This run uses the IHP SG13G2 PDK with a modified .lib file. The gates' delay, capacitance and power values were changed, so the results differ from those of the original IHP SG13G2. The other PDK files (.lef, .gds, wire RC) are unchanged.

===== src/rtl/issue_scoreboard.sv =====
// issue_scoreboard: in-order issue stage with per-register ALU countdown and load-lock scoreboard.
module issue_scoreboard #(
  parameter int ALU_LAT = 2,
  parameter int MAX_LOADS = 4,
  parameter int PAY_W = 64
) (
  input  logic             clk,
  input  logic             rst,
  input  logic             dec_valid,
  output logic             dec_ready,
  input  logic             dec_illegal,
  input  logic             dec_use_rsj,
  input  logic             dec_use_rsk,
  input  logic             dec_use_rsd,
  input  logic [4:0]       dec_rsj,
  input  logic [4:0]       dec_rsk,
  input  logic [4:0]       dec_rsd,
  input  logic [1:0]       dec_rsd_lockout,
  input  logic [PAY_W-1:0] dec_payload,
  output logic             iss_valid,
  input  logic             iss_ready,
  output logic [PAY_W-1:0] iss_payload,
  input  logic             wb_valid,
  input  logic [4:0]       wb_rsd,
  input  logic             flush,
  output logic             trap,
  output logic [31:0]      busy_vec
);
  localparam int CW = $clog2(MAX_LOADS + 1);
  typedef enum logic {RUN, TRAP} state_t;
  state_t state, state_nx;
  logic [1:0] alu_cnt [32];
  logic [31:0] load_bits;
  logic [CW-1:0] load_cnt;
  logic hazard, take, legal, set_alu, set_ld, clr_ld, inc, dec;
  always_comb begin
    busy_vec = '0;
    for (int i = 1; i < 32; i++) busy_vec[i] = alu_cnt[i] != 2'd0 || load_bits[i];
  end
  always_comb begin
    hazard = (dec_use_rsj && busy_vec[dec_rsj]) || (dec_use_rsk && busy_vec[dec_rsk]) ||
             (dec_use_rsd && busy_vec[dec_rsd]) ||
             (dec_rsd_lockout[1] && load_cnt == CW'(MAX_LOADS));
    dec_ready = state == RUN && !hazard && (!iss_valid || iss_ready);
    // flush wins over a same-cycle accept: the instruction is dropped entirely
    take = dec_valid && dec_ready && !flush;
    legal = take && !dec_illegal;
    set_alu = legal && dec_use_rsd && dec_rsd != 5'd0 && dec_rsd_lockout == 2'd1;
    set_ld = legal && dec_use_rsd && dec_rsd != 5'd0 && dec_rsd_lockout[1];
    clr_ld = wb_valid && load_bits[wb_rsd];
    inc = set_ld && !load_bits[dec_rsd];
    dec = clr_ld && !(set_ld && dec_rsd == wb_rsd);
    state_nx = flush ? RUN : (take && dec_illegal) ? TRAP : state;
  end
  always_ff @(posedge clk) state <= rst ? RUN : state_nx;
  always_ff @(posedge clk) begin
    if (rst) begin
      iss_valid <= 1'b0;
      iss_payload <= '0;
      trap <= 1'b0;
      load_bits <= '0;
      load_cnt <= '0;
      for (int i = 0; i < 32; i++) alu_cnt[i] <= 2'd0;
    end else begin
      trap <= take && dec_illegal;
      iss_valid <= !flush && (legal || (iss_valid && !iss_ready));
      if (legal) iss_payload <= dec_payload;
      for (int i = 0; i < 32; i++)
        alu_cnt[i] <= (set_alu && dec_rsd == 5'(i)) ? 2'(ALU_LAT) : alu_cnt[i] - {1'b0, |alu_cnt[i]};
      load_bits <= (load_bits & ~({31'b0, clr_ld} << wb_rsd)) | ({31'b0, set_ld} << dec_rsd);
      load_cnt <= load_cnt + CW'(inc) - CW'(dec);
    end
  end
endmodule


===== config.mk =====
export PLATFORM = ihp-sg13g2
export DESIGN_NAME = issue_scoreboard
export DESIGN_NICKNAME = d
export VERILOG_FILES = /design/src/rtl/issue_scoreboard.sv
export SDC_FILE = /design/constraint.sdc
export NUM_CORES = 1
export LEC_CHECK = 0
export ABC_AREA = 1
export BUFFER_PORTS_ARGS = -buffer_cell sg13g2_buf_2
export CAP_MARGIN = 40
export CORE_MARGIN = 20
export CORE_UTILIZATION = 40
export CTS_CLUSTER_DIAMETER = 40
export DETAILED_ROUTE_END_ITERATION = 8
export LIB_FILES = /design/modified/sg13g2_stdcell_typ_1p20V_25C.lib
export PLACE_DENSITY_LB_ADDON = 0.05
export SYNTH_ARGS = -nofsm -noshare
export SYNTH_HDL_FRONTEND = slang
export SYNTH_SLANG_ARGS = --single-unit

===== constraint.sdc =====
create_clock -name clk -period 5.2 [get_ports clk]
set_input_delay 0.78 -clock clk [delete_from_list [all_inputs] [get_ports clk]]
set_output_delay 0.78 -clock clk [all_outputs]
set_load 0.01 [all_outputs]

===== ihp-sg13g2_excerpts/config.mk =====
# Some lines of ihp-sg13g2/config.mk
# The design's config.mk overrides what is set with ?=.
export DONT_USE_CELLS += \
sg13g2_lgcp_1 \
sg13g2_sighold \
sg13g2_slgcp_1 \
sg13g2_dfrbp_2
export MIN_ROUTING_LAYER    ?= Metal2
export MAX_ROUTING_LAYER    ?= Metal5

===== ihp-sg13g2_excerpts/tech.lef =====
# Some lines of ihp-sg13g2/lef/sg13g2_tech.lef
LAYER Metal1
  TYPE ROUTING ;
  DIRECTION HORIZONTAL ;
  PITCH 0.42 ;
  WIDTH 0.16 ;
END Metal1
LAYER Metal2
  TYPE ROUTING ;
  DIRECTION VERTICAL ;
  PITCH 0.48 ;
  WIDTH 0.20 ;
END Metal2
LAYER Metal3
  TYPE ROUTING ;
  DIRECTION HORIZONTAL ;
  PITCH 0.42 ;
  WIDTH 0.20 ;
END Metal3
LAYER Metal4
  TYPE ROUTING ;
  DIRECTION VERTICAL ;
  PITCH 0.48 ;
  WIDTH 0.20 ;
END Metal4
LAYER Metal5
  TYPE ROUTING ;
  DIRECTION HORIZONTAL ;
  PITCH 0.42 ;
  WIDTH 0.20 ;
END Metal5
# Some lines of ihp-sg13g2/lef/sg13g2_stdcell.lef
SITE CoreSite
  CLASS CORE ;
  SIZE 0.48 BY 3.78 ;
END CoreSite

===== ihp-sg13g2_excerpts/setRC.tcl =====
# Some lines of ihp-sg13g2/setRC.tcl
# kohm/um and pF/um, for estimates until the routed wires are extracted.
set_layer_rc -layer Metal2 -resistance 2.53519E-03 -capacitance 1.69121E-04
set_layer_rc -layer Metal3 -resistance 1.54329E-03 -capacitance 1.82832E-04
set_layer_rc -layer Metal4 -resistance 6.31424E-04 -capacitance 1.66454E-04
set_layer_rc -layer Metal5 -resistance 6.84051E-04 -capacitance 8.57431E-05
set_wire_rc -signal -resistance 2.07259E-03 -capacitance 1.73072E-04
set_wire_rc -clock -resistance 2.48603E-03 -capacitance 1.44812E-04

===== ihp-sg13g2_excerpts/modified/cells.lib =====
/* modified .lib: these are not the original PDK's values */
/* Excerpt of the modified library that the flow read. Cells: for some kinds of gate, the type with
   the most total area after synthesis. It also covers part of the worst setup path after synthesis.
   Delay tables are given for some arcs of that path, cut to the rows and columns near its slews and
   loads. Further tables are examples, with their first few index points only. Other cells,
   attributes and tables are omitted. */
/* /design/modified/sg13g2_stdcell_typ_1p20V_25C.lib (modified) */
library (sg13g2_stdcell_typ_1p20V_25C) {
  delay_model : table_lookup;
  capacitive_load_unit (1,pf);
  leakage_power_unit : "1pW";
  time_unit : "1ns";
  voltage_unit : "1V";
  nom_voltage : 1.2;
  power_lut_template (POWER_7x7ds1) {
    variable_1 : input_transition_time;
    variable_2 : total_output_net_capacitance;
  }
  lu_table_template (TIMING_DELAY_7x7ds1) {
    variable_1 : input_net_transition;
    variable_2 : total_output_net_capacitance;
  }
  power_lut_template (passive_POWER_7x1ds1) {
    variable_1 : input_transition_time;
  }
  cell (sg13g2_a21oi_1) {
    area : 9.072;
    cell_leakage_power : 146.531;
    pin (Y) {
      direction : "output";
      function : "!((A1*A2)+B1)";
    }
    pin (A1) {
      direction : "input";
      capacitance : 0.00301392;
    }
    pin (A2) {
      direction : "input";
      capacitance : 0.00304949;
    }
    pin (B1) {
      direction : "input";
      capacitance : 0.00287829;
    }
  }
  cell (sg13g2_a21oi_2) {
    area : 14.5152;
    pin (Y) {
      direction : "output";
      function : "!((A1*A2)+B1)";
      timing () {
        related_pin : "A1";
        timing_sense : negative_unate;
        timing_type : combinational;
        cell_rise (TIMING_DELAY_7x7ds1) {
          index_1 ("0.0966, 0.174");
          index_2 ("0.001, 0.0468");
          values ( \
            "0.123828, 0.388043", \
            "0.147641, 0.437959" \
          );
        }
      }
    }
    pin (A1) {
      direction : "input";
      capacitance : 0.00581304;
    }
    pin (A2) {
      direction : "input";
      capacitance : 0.00608028;
    }
    pin (B1) {
      direction : "input";
      capacitance : 0.00564011;
    }
  }
  cell (sg13g2_and2_1) {
    area : 9.072;
    cell_leakage_power : 134.858;
    pin (X) {
      direction : "output";
      function : "(A*B)";
    }
    pin (A) {
      direction : "input";
      capacitance : 0.00274596;
    }
    pin (B) {
      direction : "input";
      capacitance : 0.00273901;
    }
  }
  cell (sg13g2_and3_1) {
    area : 12.7008;
    pin (X) {
      direction : "output";
      function : "(A*B*C)";
      timing () {
        related_pin : "A";
        timing_sense : positive_unate;
        timing_type : combinational;
        cell_rise (TIMING_DELAY_7x7ds1) {
          index_1 ("0.0186, 0.0966");
          index_2 ("0.001, 0.0234");
          values ( \
            "0.101587, 0.187024", \
            "0.137521, 0.223534" \
          );
        }
      }
    }
    pin (A) {
      direction : "input";
      capacitance : 0.00273858;
    }
    pin (B) {
      direction : "input";
      capacitance : 0.00271556;
    }
    pin (C) {
      direction : "input";
      capacitance : 0.00272428;
    }
  }
  cell (sg13g2_buf_1) {
    area : 7.2576;
    cell_leakage_power : 114.73;
    pin (X) {
      direction : "output";
      function : "A";
    }
    pin (A) {
      direction : "input";
      capacitance : 0.00205968;
    }
  }
  cell (sg13g2_buf_8) {
    area : 23.5872;
    pin (X) {
      direction : "output";
      function : "A";
      timing () {
        related_pin : "A";
        timing_sense : positive_unate;
        timing_type : combinational;
        cell_fall (TIMING_DELAY_7x7ds1) {
          index_1 ("0.0186, 0.0966");
          index_2 ("0.001, 0.1872");
          values ( \
            "0.0636712, 0.12987", \
            "0.1012, 0.168621" \
          );
        }
      }
    }
    pin (A) {
      direction : "input";
      capacitance : 0.00779486;
    }
  }
  cell (sg13g2_dfrbpq_1) {
    area : 48.9888;
    cell_leakage_power : 321.625;
    pin (Q) {
      direction : "output";
      function : "IQ";
      timing () {
        related_pin : "CLK";
        timing_sense : non_unate;
        timing_type : rising_edge;
        cell_rise (TIMING_DELAY_7x7ds1) {
          index_1 ("0.0186, 0.0966");
          index_2 ("0.001, 0.0234");
          values ( \
            "0.206332, 0.292454", \
            "0.255926, 0.342807" \
          );
        }
      }
    }
    pin (CLK) {
      direction : "input";
      capacitance : 0.00296356;
      internal_power () {
        rise_power (passive_POWER_7x1ds1) {
          index_1 ("0.0186, 0.0966");
          values ( \
            "0.0114887, 0.0110869" \
          );
        }
      }
    }
    pin (D) {
      direction : "input";
      capacitance : 0.00151899;
    }
    pin (RESET_B) {
      direction : "input";
      capacitance : 0.00544273;
    }
    ff (IQ,IQN) {
      clear : "RESET_B'";
      clocked_on : "CLK";
      next_state : "D";
    }
  }
  cell (sg13g2_inv_1) {
    area : 5.4432;
    cell_leakage_power : 78.124;
    pin (Y) {
      direction : "output";
      function : "!(A)";
    }
    pin (A) {
      direction : "input";
      capacitance : 0.00278143;
    }
  }
  cell (sg13g2_inv_4) {
    area : 10.8864;
    pin (Y) {
      direction : "output";
      function : "!(A)";
      timing () {
        related_pin : "A";
        timing_sense : negative_unate;
        timing_type : combinational;
        cell_rise (TIMING_DELAY_7x7ds1) {
          index_1 ("0.174, 0.3294");
          index_2 ("0.001, 0.0936");
          values ( \
            "0.0653099, 0.275785", \
            "0.0790417, 0.364972" \
          );
        }
      }
    }
    pin (A) {
      direction : "input";
      capacitance : 0.0108845;
    }
  }
  cell (sg13g2_mux2_1) {
    area : 18.144;
    cell_leakage_power : 182.291;
    pin (X) {
      direction : "output";
      function : "(!S*A0)+(S*A1)";
      timing () {
        related_pin : "A0";
        timing_sense : positive_unate;
        timing_type : combinational;
        cell_rise (TIMING_DELAY_7x7ds1) {
          index_1 ("0.0186, 0.0966, 0.174");
          index_2 ("0.001, 0.0234, 0.039");
          values ( \
            "0.0754296, 0.142855, 0.185236", \
            "0.109336, 0.177079, 0.219553", \
            "0.13241, 0.201005, 0.243615" \
          );
        }
      }
    }
    pin (A0) {
      direction : "input";
      capacitance : 0.00308641;
    }
    pin (A1) {
      direction : "input";
      capacitance : 0.00320192;
    }
    pin (S) {
      direction : "input";
      capacitance : 0.00560584;
    }
  }
  cell (sg13g2_nand2_1) {
    area : 7.2576;
    cell_leakage_power : 103.994;
    pin (Y) {
      direction : "output";
      function : "!(A*B)";
      internal_power () {
        related_pin : "B";
        rise_power (POWER_7x7ds1) {
          index_1 ("0.0186, 0.0966, 0.174");
          index_2 ("0.001, 0.0234");
          values ( \
            "0.00197569, 0.00212513", \
            "0.00182118, 0.00198725", \
            "0.00193902, 0.00192479" \
          );
        }
      }
    }
    pin (A) {
      direction : "input";
      capacitance : 0.00375171;
    }
    pin (B) {
      direction : "input";
      capacitance : 0.00387156;
    }
  }
  cell (sg13g2_nand2_2) {
    area : 10.8864;
    pin (Y) {
      direction : "output";
      function : "!(A*B)";
      timing () {
        related_pin : "B";
        timing_sense : negative_unate;
        timing_type : combinational;
        cell_fall (TIMING_DELAY_7x7ds1) {
          index_1 ("0.0186, 0.0966, 0.174");
          index_2 ("0.001, 0.0468");
          values ( \
            "0.0499743, 0.198446", \
            "0.0854597, 0.253528", \
            "0.105382, 0.300537" \
          );
        }
      }
    }
    pin (A) {
      direction : "input";
      capacitance : 0.00726911;
    }
    pin (B) {
      direction : "input";
      capacitance : 0.00742707;
    }
  }
  cell (sg13g2_nor2_2) {
    area : 10.8864;
    pin (Y) {
      direction : "output";
      function : "!(A+B)";
      timing () {
        related_pin : "B";
        timing_sense : negative_unate;
        timing_type : combinational;
        cell_rise (TIMING_DELAY_7x7ds1) {
          index_1 ("0.0186, 0.0966");
          index_2 ("0.001, 0.0234, 0.039");
          values ( \
            "0.0587051, 0.18771, 0.274003", \
            "0.0974955, 0.251827, 0.340058" \
          );
        }
      }
    }
    pin (A) {
      direction : "input";
      capacitance : 0.00684792;
    }
    pin (B) {
      direction : "input";
      capacitance : 0.0066131;
    }
  }
  cell (sg13g2_nor3_1) {
    area : 9.072;
    cell_leakage_power : 124.56;
    pin (Y) {
      direction : "output";
      function : "!(A+B+C)";
    }
    pin (A) {
      direction : "input";
      capacitance : 0.00355296;
    }
    pin (B) {
      direction : "input";
      capacitance : 0.00356627;
    }
    pin (C) {
      direction : "input";
      capacitance : 0.00342054;
    }
  }
  cell (sg13g2_o21ai_1) {
    area : 9.072;
    cell_leakage_power : 89.9144;
    pin (Y) {
      direction : "output";
      function : "!((A1+A2)*B1)";
      timing () {
        related_pin : "A1";
        timing_sense : negative_unate;
        timing_type : combinational;
        cell_rise (TIMING_DELAY_7x7ds1) {
          index_1 ("0.0186, 0.0966, 0.174");
          index_2 ("0.001, 0.0234");
          values ( \
            "0.082215, 0.275061", \
            "0.117278, 0.314919", \
            "0.140077, 0.349031" \
          );
        }
      }
      internal_power () {
        related_pin : "B1";
        rise_power (POWER_7x7ds1) {
          index_1 ("0.0186, 0.0966");
          index_2 ("0.001, 0.0234");
          values ( \
            "0.0021922, 0.00285698", \
            "0.00199367, 0.00255146" \
          );
        }
      }
    }
    pin (A1) {
      direction : "input";
      capacitance : 0.00380985;
    }
    pin (A2) {
      direction : "input";
      capacitance : 0.00377488;
    }
    pin (B1) {
      direction : "input";
      capacitance : 0.00362688;
    }
  }
  cell (sg13g2_or2_1) {
    area : 9.072;
    pin (X) {
      direction : "output";
      function : "(A+B)";
      timing () {
        related_pin : "A";
        timing_sense : positive_unate;
        timing_type : combinational;
        cell_fall (TIMING_DELAY_7x7ds1) {
          index_1 ("0.0186, 0.0966");
          index_2 ("0.001, 0.0234");
          values ( \
            "0.0936556, 0.15895", \
            "0.123309, 0.189434" \
          );
        }
      }
    }
    pin (A) {
      direction : "input";
      capacitance : 0.00229594;
    }
    pin (B) {
      direction : "input";
      capacitance : 0.00213632;
    }
  }
  cell (sg13g2_or3_1) {
    area : 12.7008;
    cell_leakage_power : 103.635;
    pin (X) {
      direction : "output";
      function : "(A+B+C)";
    }
    pin (A) {
      direction : "input";
      capacitance : 0.00241263;
    }
    pin (B) {
      direction : "input";
      capacitance : 0.0023507;
    }
    pin (C) {
      direction : "input";
      capacitance : 0.00223486;
    }
  }
  cell (sg13g2_tiehi) {
    area : 7.2576;
    cell_leakage_power : 63.8727;
    pin (L_HI) {
      direction : "output";
      function : "1";
    }
  }
  cell (sg13g2_xnor2_1) {
    area : 14.5152;
    cell_leakage_power : 161.657;
    pin (Y) {
      direction : "output";
      function : "!(A^B)";
      timing () {
        related_pin : "A";
        timing_sense : non_unate;
        timing_type : combinational;
        cell_rise (TIMING_DELAY_7x7ds1) {
          index_1 ("0.0186, 0.0966, 0.174");
          index_2 ("0.001, 0.0234, 0.039");
          values ( \
            "0.0892096, 0.305721, 0.453209", \
            "0.134378, 0.358476, 0.506562", \
            "0.162437, 0.404042, 0.553407" \
          );
        }
      }
    }
    pin (A) {
      direction : "input";
      capacitance : 0.00663371;
    }
    pin (B) {
      direction : "input";
      capacitance : 0.00600421;
    }
  }
}

The following results are with the modified .lib, not the original.
# == Use of the excerpt's cells after synthesis ==
# synth_cells_by_type
lib_cell,n,area_um2
dfrbpq_1,164,8034.2
o21ai_1,182,1651.1
nand2_1,126,914.5
a21oi_1,94,852.8
inv_1,137,745.7
buf_1,70,508.0
and2_1,51,462.7
or3_1,31,393.7
nand2_2,30,326.6
nor3_1,33,299.4
and3_1,22,279.4
a21oi_2,18,261.3
or2_1,26,235.9
buf_8,9,212.3
nor2_2,12,130.6
inv_4,5,54.4
mux2_1,1,18.1
xnor2_1,1,14.5
tiehi,1,7.3
other types (14),105,959.8
total,1118,16362.2

# == Worst setup path after synthesis, arc by arc ==
# Ideal clock, no wire load.
# synth_launch
path_kind,in2reg
port_arrival_ns,0.7800
# synth_arcs
lib_cell,arc,edge_in_out,input_transition_ns,fanout,output_load_pF,arc_delay_ns,out_arrival_ns
buf_8,A -> X,rise -> rise,0.0000,5,0.0230,0.0560,0.8360
or2_1,A -> X,rise -> rise,0.0244,1,0.0035,0.0672,0.9032
buf_4,A -> X,rise -> rise,0.0259,6,0.0289,0.0985,1.0017
nor2_2,A -> Y,rise -> fall,0.0463,5,0.0254,0.1281,1.1298
nand2_1,A -> Y,fall -> rise,0.1091,1,0.0038,0.0844,1.2142
nand2_1,A -> Y,rise -> fall,0.0653,1,0.0023,0.0744,1.2886
or2_1,A -> X,fall -> fall,0.0520,1,0.0034,0.1133,1.4018
nor2_1,B -> Y,fall -> rise,0.0299,1,0.0027,0.0928,1.4947
and3_1,A -> X,rise -> rise,0.0823,1,0.0022,0.1355,1.6301
or2_1,B -> X,rise -> rise,0.0343,1,0.0028,0.0648,1.6950
and2_1,A -> X,rise -> rise,0.0245,1,0.0077,0.1011,1.7960
nand2_2,B -> Y,rise -> fall,0.0509,2,0.0055,0.0800,1.8760
or4_1,D -> X,fall -> fall,0.0497,1,0.0077,0.1786,2.0547
buf_8,A -> X,fall -> fall,0.0575,6,0.0168,0.0881,2.1427
nor2_2,B -> Y,fall -> rise,0.0235,2,0.0076,0.0993,2.2420
nand4_1,A -> Y,rise -> fall,0.1094,1,0.0107,0.2502,2.4923
inv_4,A -> Y,fall -> rise,0.2392,7,0.0308,0.1489,2.6412
buf_8,A -> X,rise -> rise,0.1259,10,0.0739,0.1336,2.7747
nand2_2,A -> Y,rise -> fall,0.0539,1,0.0059,0.0729,2.8476
a21oi_2,A1 -> Y,fall -> rise,0.1005,1,0.0015,0.1280,2.9756
# synth_capture
t_arrival_ns,2.9756
required_time_ns,5.0100
setup_slack_ns,2.0344

The following results are with the modified .lib, not the original.
==> summary.txt <==
Yosys
  • Synth cell types: 33
  • Seq/Total Area, Yosys: 49.1%
  • Post-synth top cells: o21ai_1 (182), dfrbpq_1 (164), inv_1 (137)
  • Synth top area cells: dfrbpq_1 (49%), o21ai_1 (10%), nand2_1 (5.6%), a21oi_1 (5.2%), inv_1 (4.6%)
  • Top_reg_cell synth: dfrbpq_1
  • Gate Count Post-Synth: 1118
  • YS warnings: 1
  • Most numerous cell in the Yosys netlist: o21ai_1
  • Share of the synthesized area in the top cell type: 49.1%
  • Post-Syn Area: 16400 um2
  • Synth Register Bits: 164
  • Synthesized area per cell: 14.6 um2
  • Largest area contributor in the netlist: dfrbpq_1

Placement
  • Detailed placement HPWL: 32200 um
  • Routability cong.: 0.541
  • Quantity of I/O buffers inserted on ports: 193

Global route
  • Largest net degree at the start of global routing: 17
  • Vias in the first global route: 8239
  • First-pass GRT wire length: 58600 um
  • Initial antenna violation count: 0
  • All-Layer GR Usage: 8.83%
  • Grt ovf: 0

Die
  • Core Area: 39700 um2
  • Total Die Area: 58700 um2
  • Chip Height: 242 um
  • # IOs: 195
  • Std cell rows: 52
  • Initial Util: 41.2%
  • Well tap count: 0
  • Die extent in x: 242 um

Timing
  • Number of max-fanout violations in the final report: 1
  • Unrepaired setup endpoints after global routing: false
  • Period minus WS final: 3.92 ns
  • Endpoints failing hold: 0
  • Final period util: 75.3%
  • Setup TNS Final: 0 ns
  • Final setup viols: 0
  • Fmax: 255 MHz
  • Final Max Tran Viols: 0
  • Skew final: 0.00879 ns
  • Max-slew headroom: 78.5%
  • Worst-Margin Slew: 0.539 ns
  • Hold_ws: 0.409 ns

Detailed routing
  • WL/cell: 26.2 um
  • Vias: 7987
  • Via density: 5.30
  • Metal4 Wirelength: 585 um
  • DRT iter0 DRCs: 307
  • Drt drc: 0
  • ANT nets after route: 0
  • Final wirelength: 39500 um
  • TritonRoute pass-1 iters: 5
  • WL Metal3: 19300 um
  • Metal2 WL: 19600 um

Clock network
  • Worst skew pair latency: 0.37 ns
  • Max Root-Sink Buffers: 3
  • Worst-path clk slew: 0.03 ns
  • CTS sink cnt: 164
  • Clock Tree Root: buf_8
  • Post-CTS Resized: 0
  • CTS buffer count: 49
  • CTS tree: done
  • Hold_buf cts: 0
  • CTS H-Tree Depth: 5
  • # Post-CTS Setup Buffers: 0

Worst setup path
  • WS Path Type: in -> reg
  • R2R Path Start: load_bits[23]$_SDFF_PP0_
  • Reg2reg end: iss_payload[45]$_SDFFE_PP0P_
  • Crit-path max FO: 8
  • WP data required: 5.38 ns
  • Arrival time at the worst endpoint: 4.10 ns
  • Critical Path Source: dec_rsk[0]
  • Register-to-Register Path Depth: 19
  • CP endpoint: iss_payload[45]$_SDFFE_PP0P_
  • Worst Setup End Kind: flop
  • Setup slack, reg-to-reg: 1.64 ns
  • Worst setup SP type: input pin

Layout
  • Nets: 1600
  • Antenna cells: 0
  • Fillers: 2417
  • Proportion of layout cells with a drive suffix above 1: 21.4%
  • Layout area overhead: 25.4%

Run status
  • Status: finished, violations left
  • Failing checks: fanout limit

Power
  • Worst VDD drop: 8.29 mV
  • Leak pwr: 1380 nW
  • Pwr dens: 187 nW/um2

Flow run
  • Max-Cap Viols: 0

Worst hold path
  • Hold WC Path Type: reg -> reg
  • WHS Path Cells: 1
==> per-stage QoR <==
stage,util [%],instances,power [W],worst slack [ns],cell area [um2]
2_1_floorplan,-,1281,0.00197,2.03,17500
3_3_place_gp,47.7,1453,0.00205,1.01,19000
3_5_place_dp,47.7,1453,0.00205,0.918,19000
4_1_cts,51.6,1506,0.00385,1.30,20500
5_1_grt,51.6,1506,0.00394,0.911,20500
6_report,51.6,1506,0.00383,1.28,20500
==> cell type report <==
cell class                 instances  area [um2]  share of cell area [%]
timing repair buffer             266        2280                    11.1
inverter                         154         909                    4.43
sequential                       164        8030                    39.2
tie                              165        1200                    5.84
multi-input combinational        704        6530                    31.8
clock buffer                      53        1560                    7.61
==> how the worst min path moves through the flow <==
stage	start	end	slack, ns
after floorplan	load_bits[0]$_SDFF_PP0_	load_bits[0]$_SDFF_PP0_	0.37
after global placement	load_bits[0]$_SDFF_PP0_	load_bits[0]$_SDFF_PP0_	0.40
after detailed placement	alu_cnt[0][24]$_SDFF_PP0_	alu_cnt[0][24]$_SDFF_PP0_	0.40
after CTS	alu_cnt[0][44]$_SDFF_PP0_	alu_cnt[0][44]$_SDFF_PP0_	0.42
after global routing	alu_cnt[0][30]$_SDFF_PP0_	alu_cnt[0][30]$_SDFF_PP0_	0.44
final	alu_cnt[0][44]$_SDFF_PP0_	alu_cnt[0][44]$_SDFF_PP0_	0.41
==> registers in the layout, summed over array words and instances, names as in the netlist <==
name         cells
load_bits       32
trap             1
iss_payload     64
alu_cnt         62
state            1
iss_valid        1
load_cnt         3
==> cells by family after synthesis <==
kind of cell	share of synthesized area (%)
buf+inv	10.9
other cells	0.0887
flops	49.1
simple gates	22.5
xor+xnor	0.0887
mux	0.111
compound gates	17.2
==> cell usage in the layout, fill, tap and decap left out, types with 35 or more instances in the layout <==
cell      count
buf_1        73
nand2_1     126
a21oi_1      94
and2_1       51
inv_1       137
nand3_1      35
buf_2       193
dfrbpq_1    164
tiehi       164
o21ai_1     182
==> worst max-delay path, stage by stage <==
cell,delay (ns)
buf_2,0.07
buf_1,0.23
inv_4,0.10
nor2_2,0.35
a21oi_1,0.27
o21ai_1,0.10
nand3_1,0.16
nand3_1,0.10
and3_1,0.19
or4_1,0.18
buf_1,0.19
buf_1,0.20
buf_1,0.18
buf_1,0.18
buf_1,0.19
buf_1,0.19
buf_1,0.19
o21ai_1,0.10
a21oi_1,0.13
==> power by group <==
group / switching, W / internal, W
combinational: 0.000126 / 0.0000892
sequential: 0.00000850 / 0.00181
clock: 0.000423 / 0.00137
==> routing by layer <==
layer | part of all wire [%] | GRT usage [%]
Metal2 | 50 | 20.0
Metal3 | 49 | 15.7
Metal4 | 1.5 | 0.0372
Metal5 | 0.091 | 0
No activity file was read; power rests on OpenSTA's default activity.
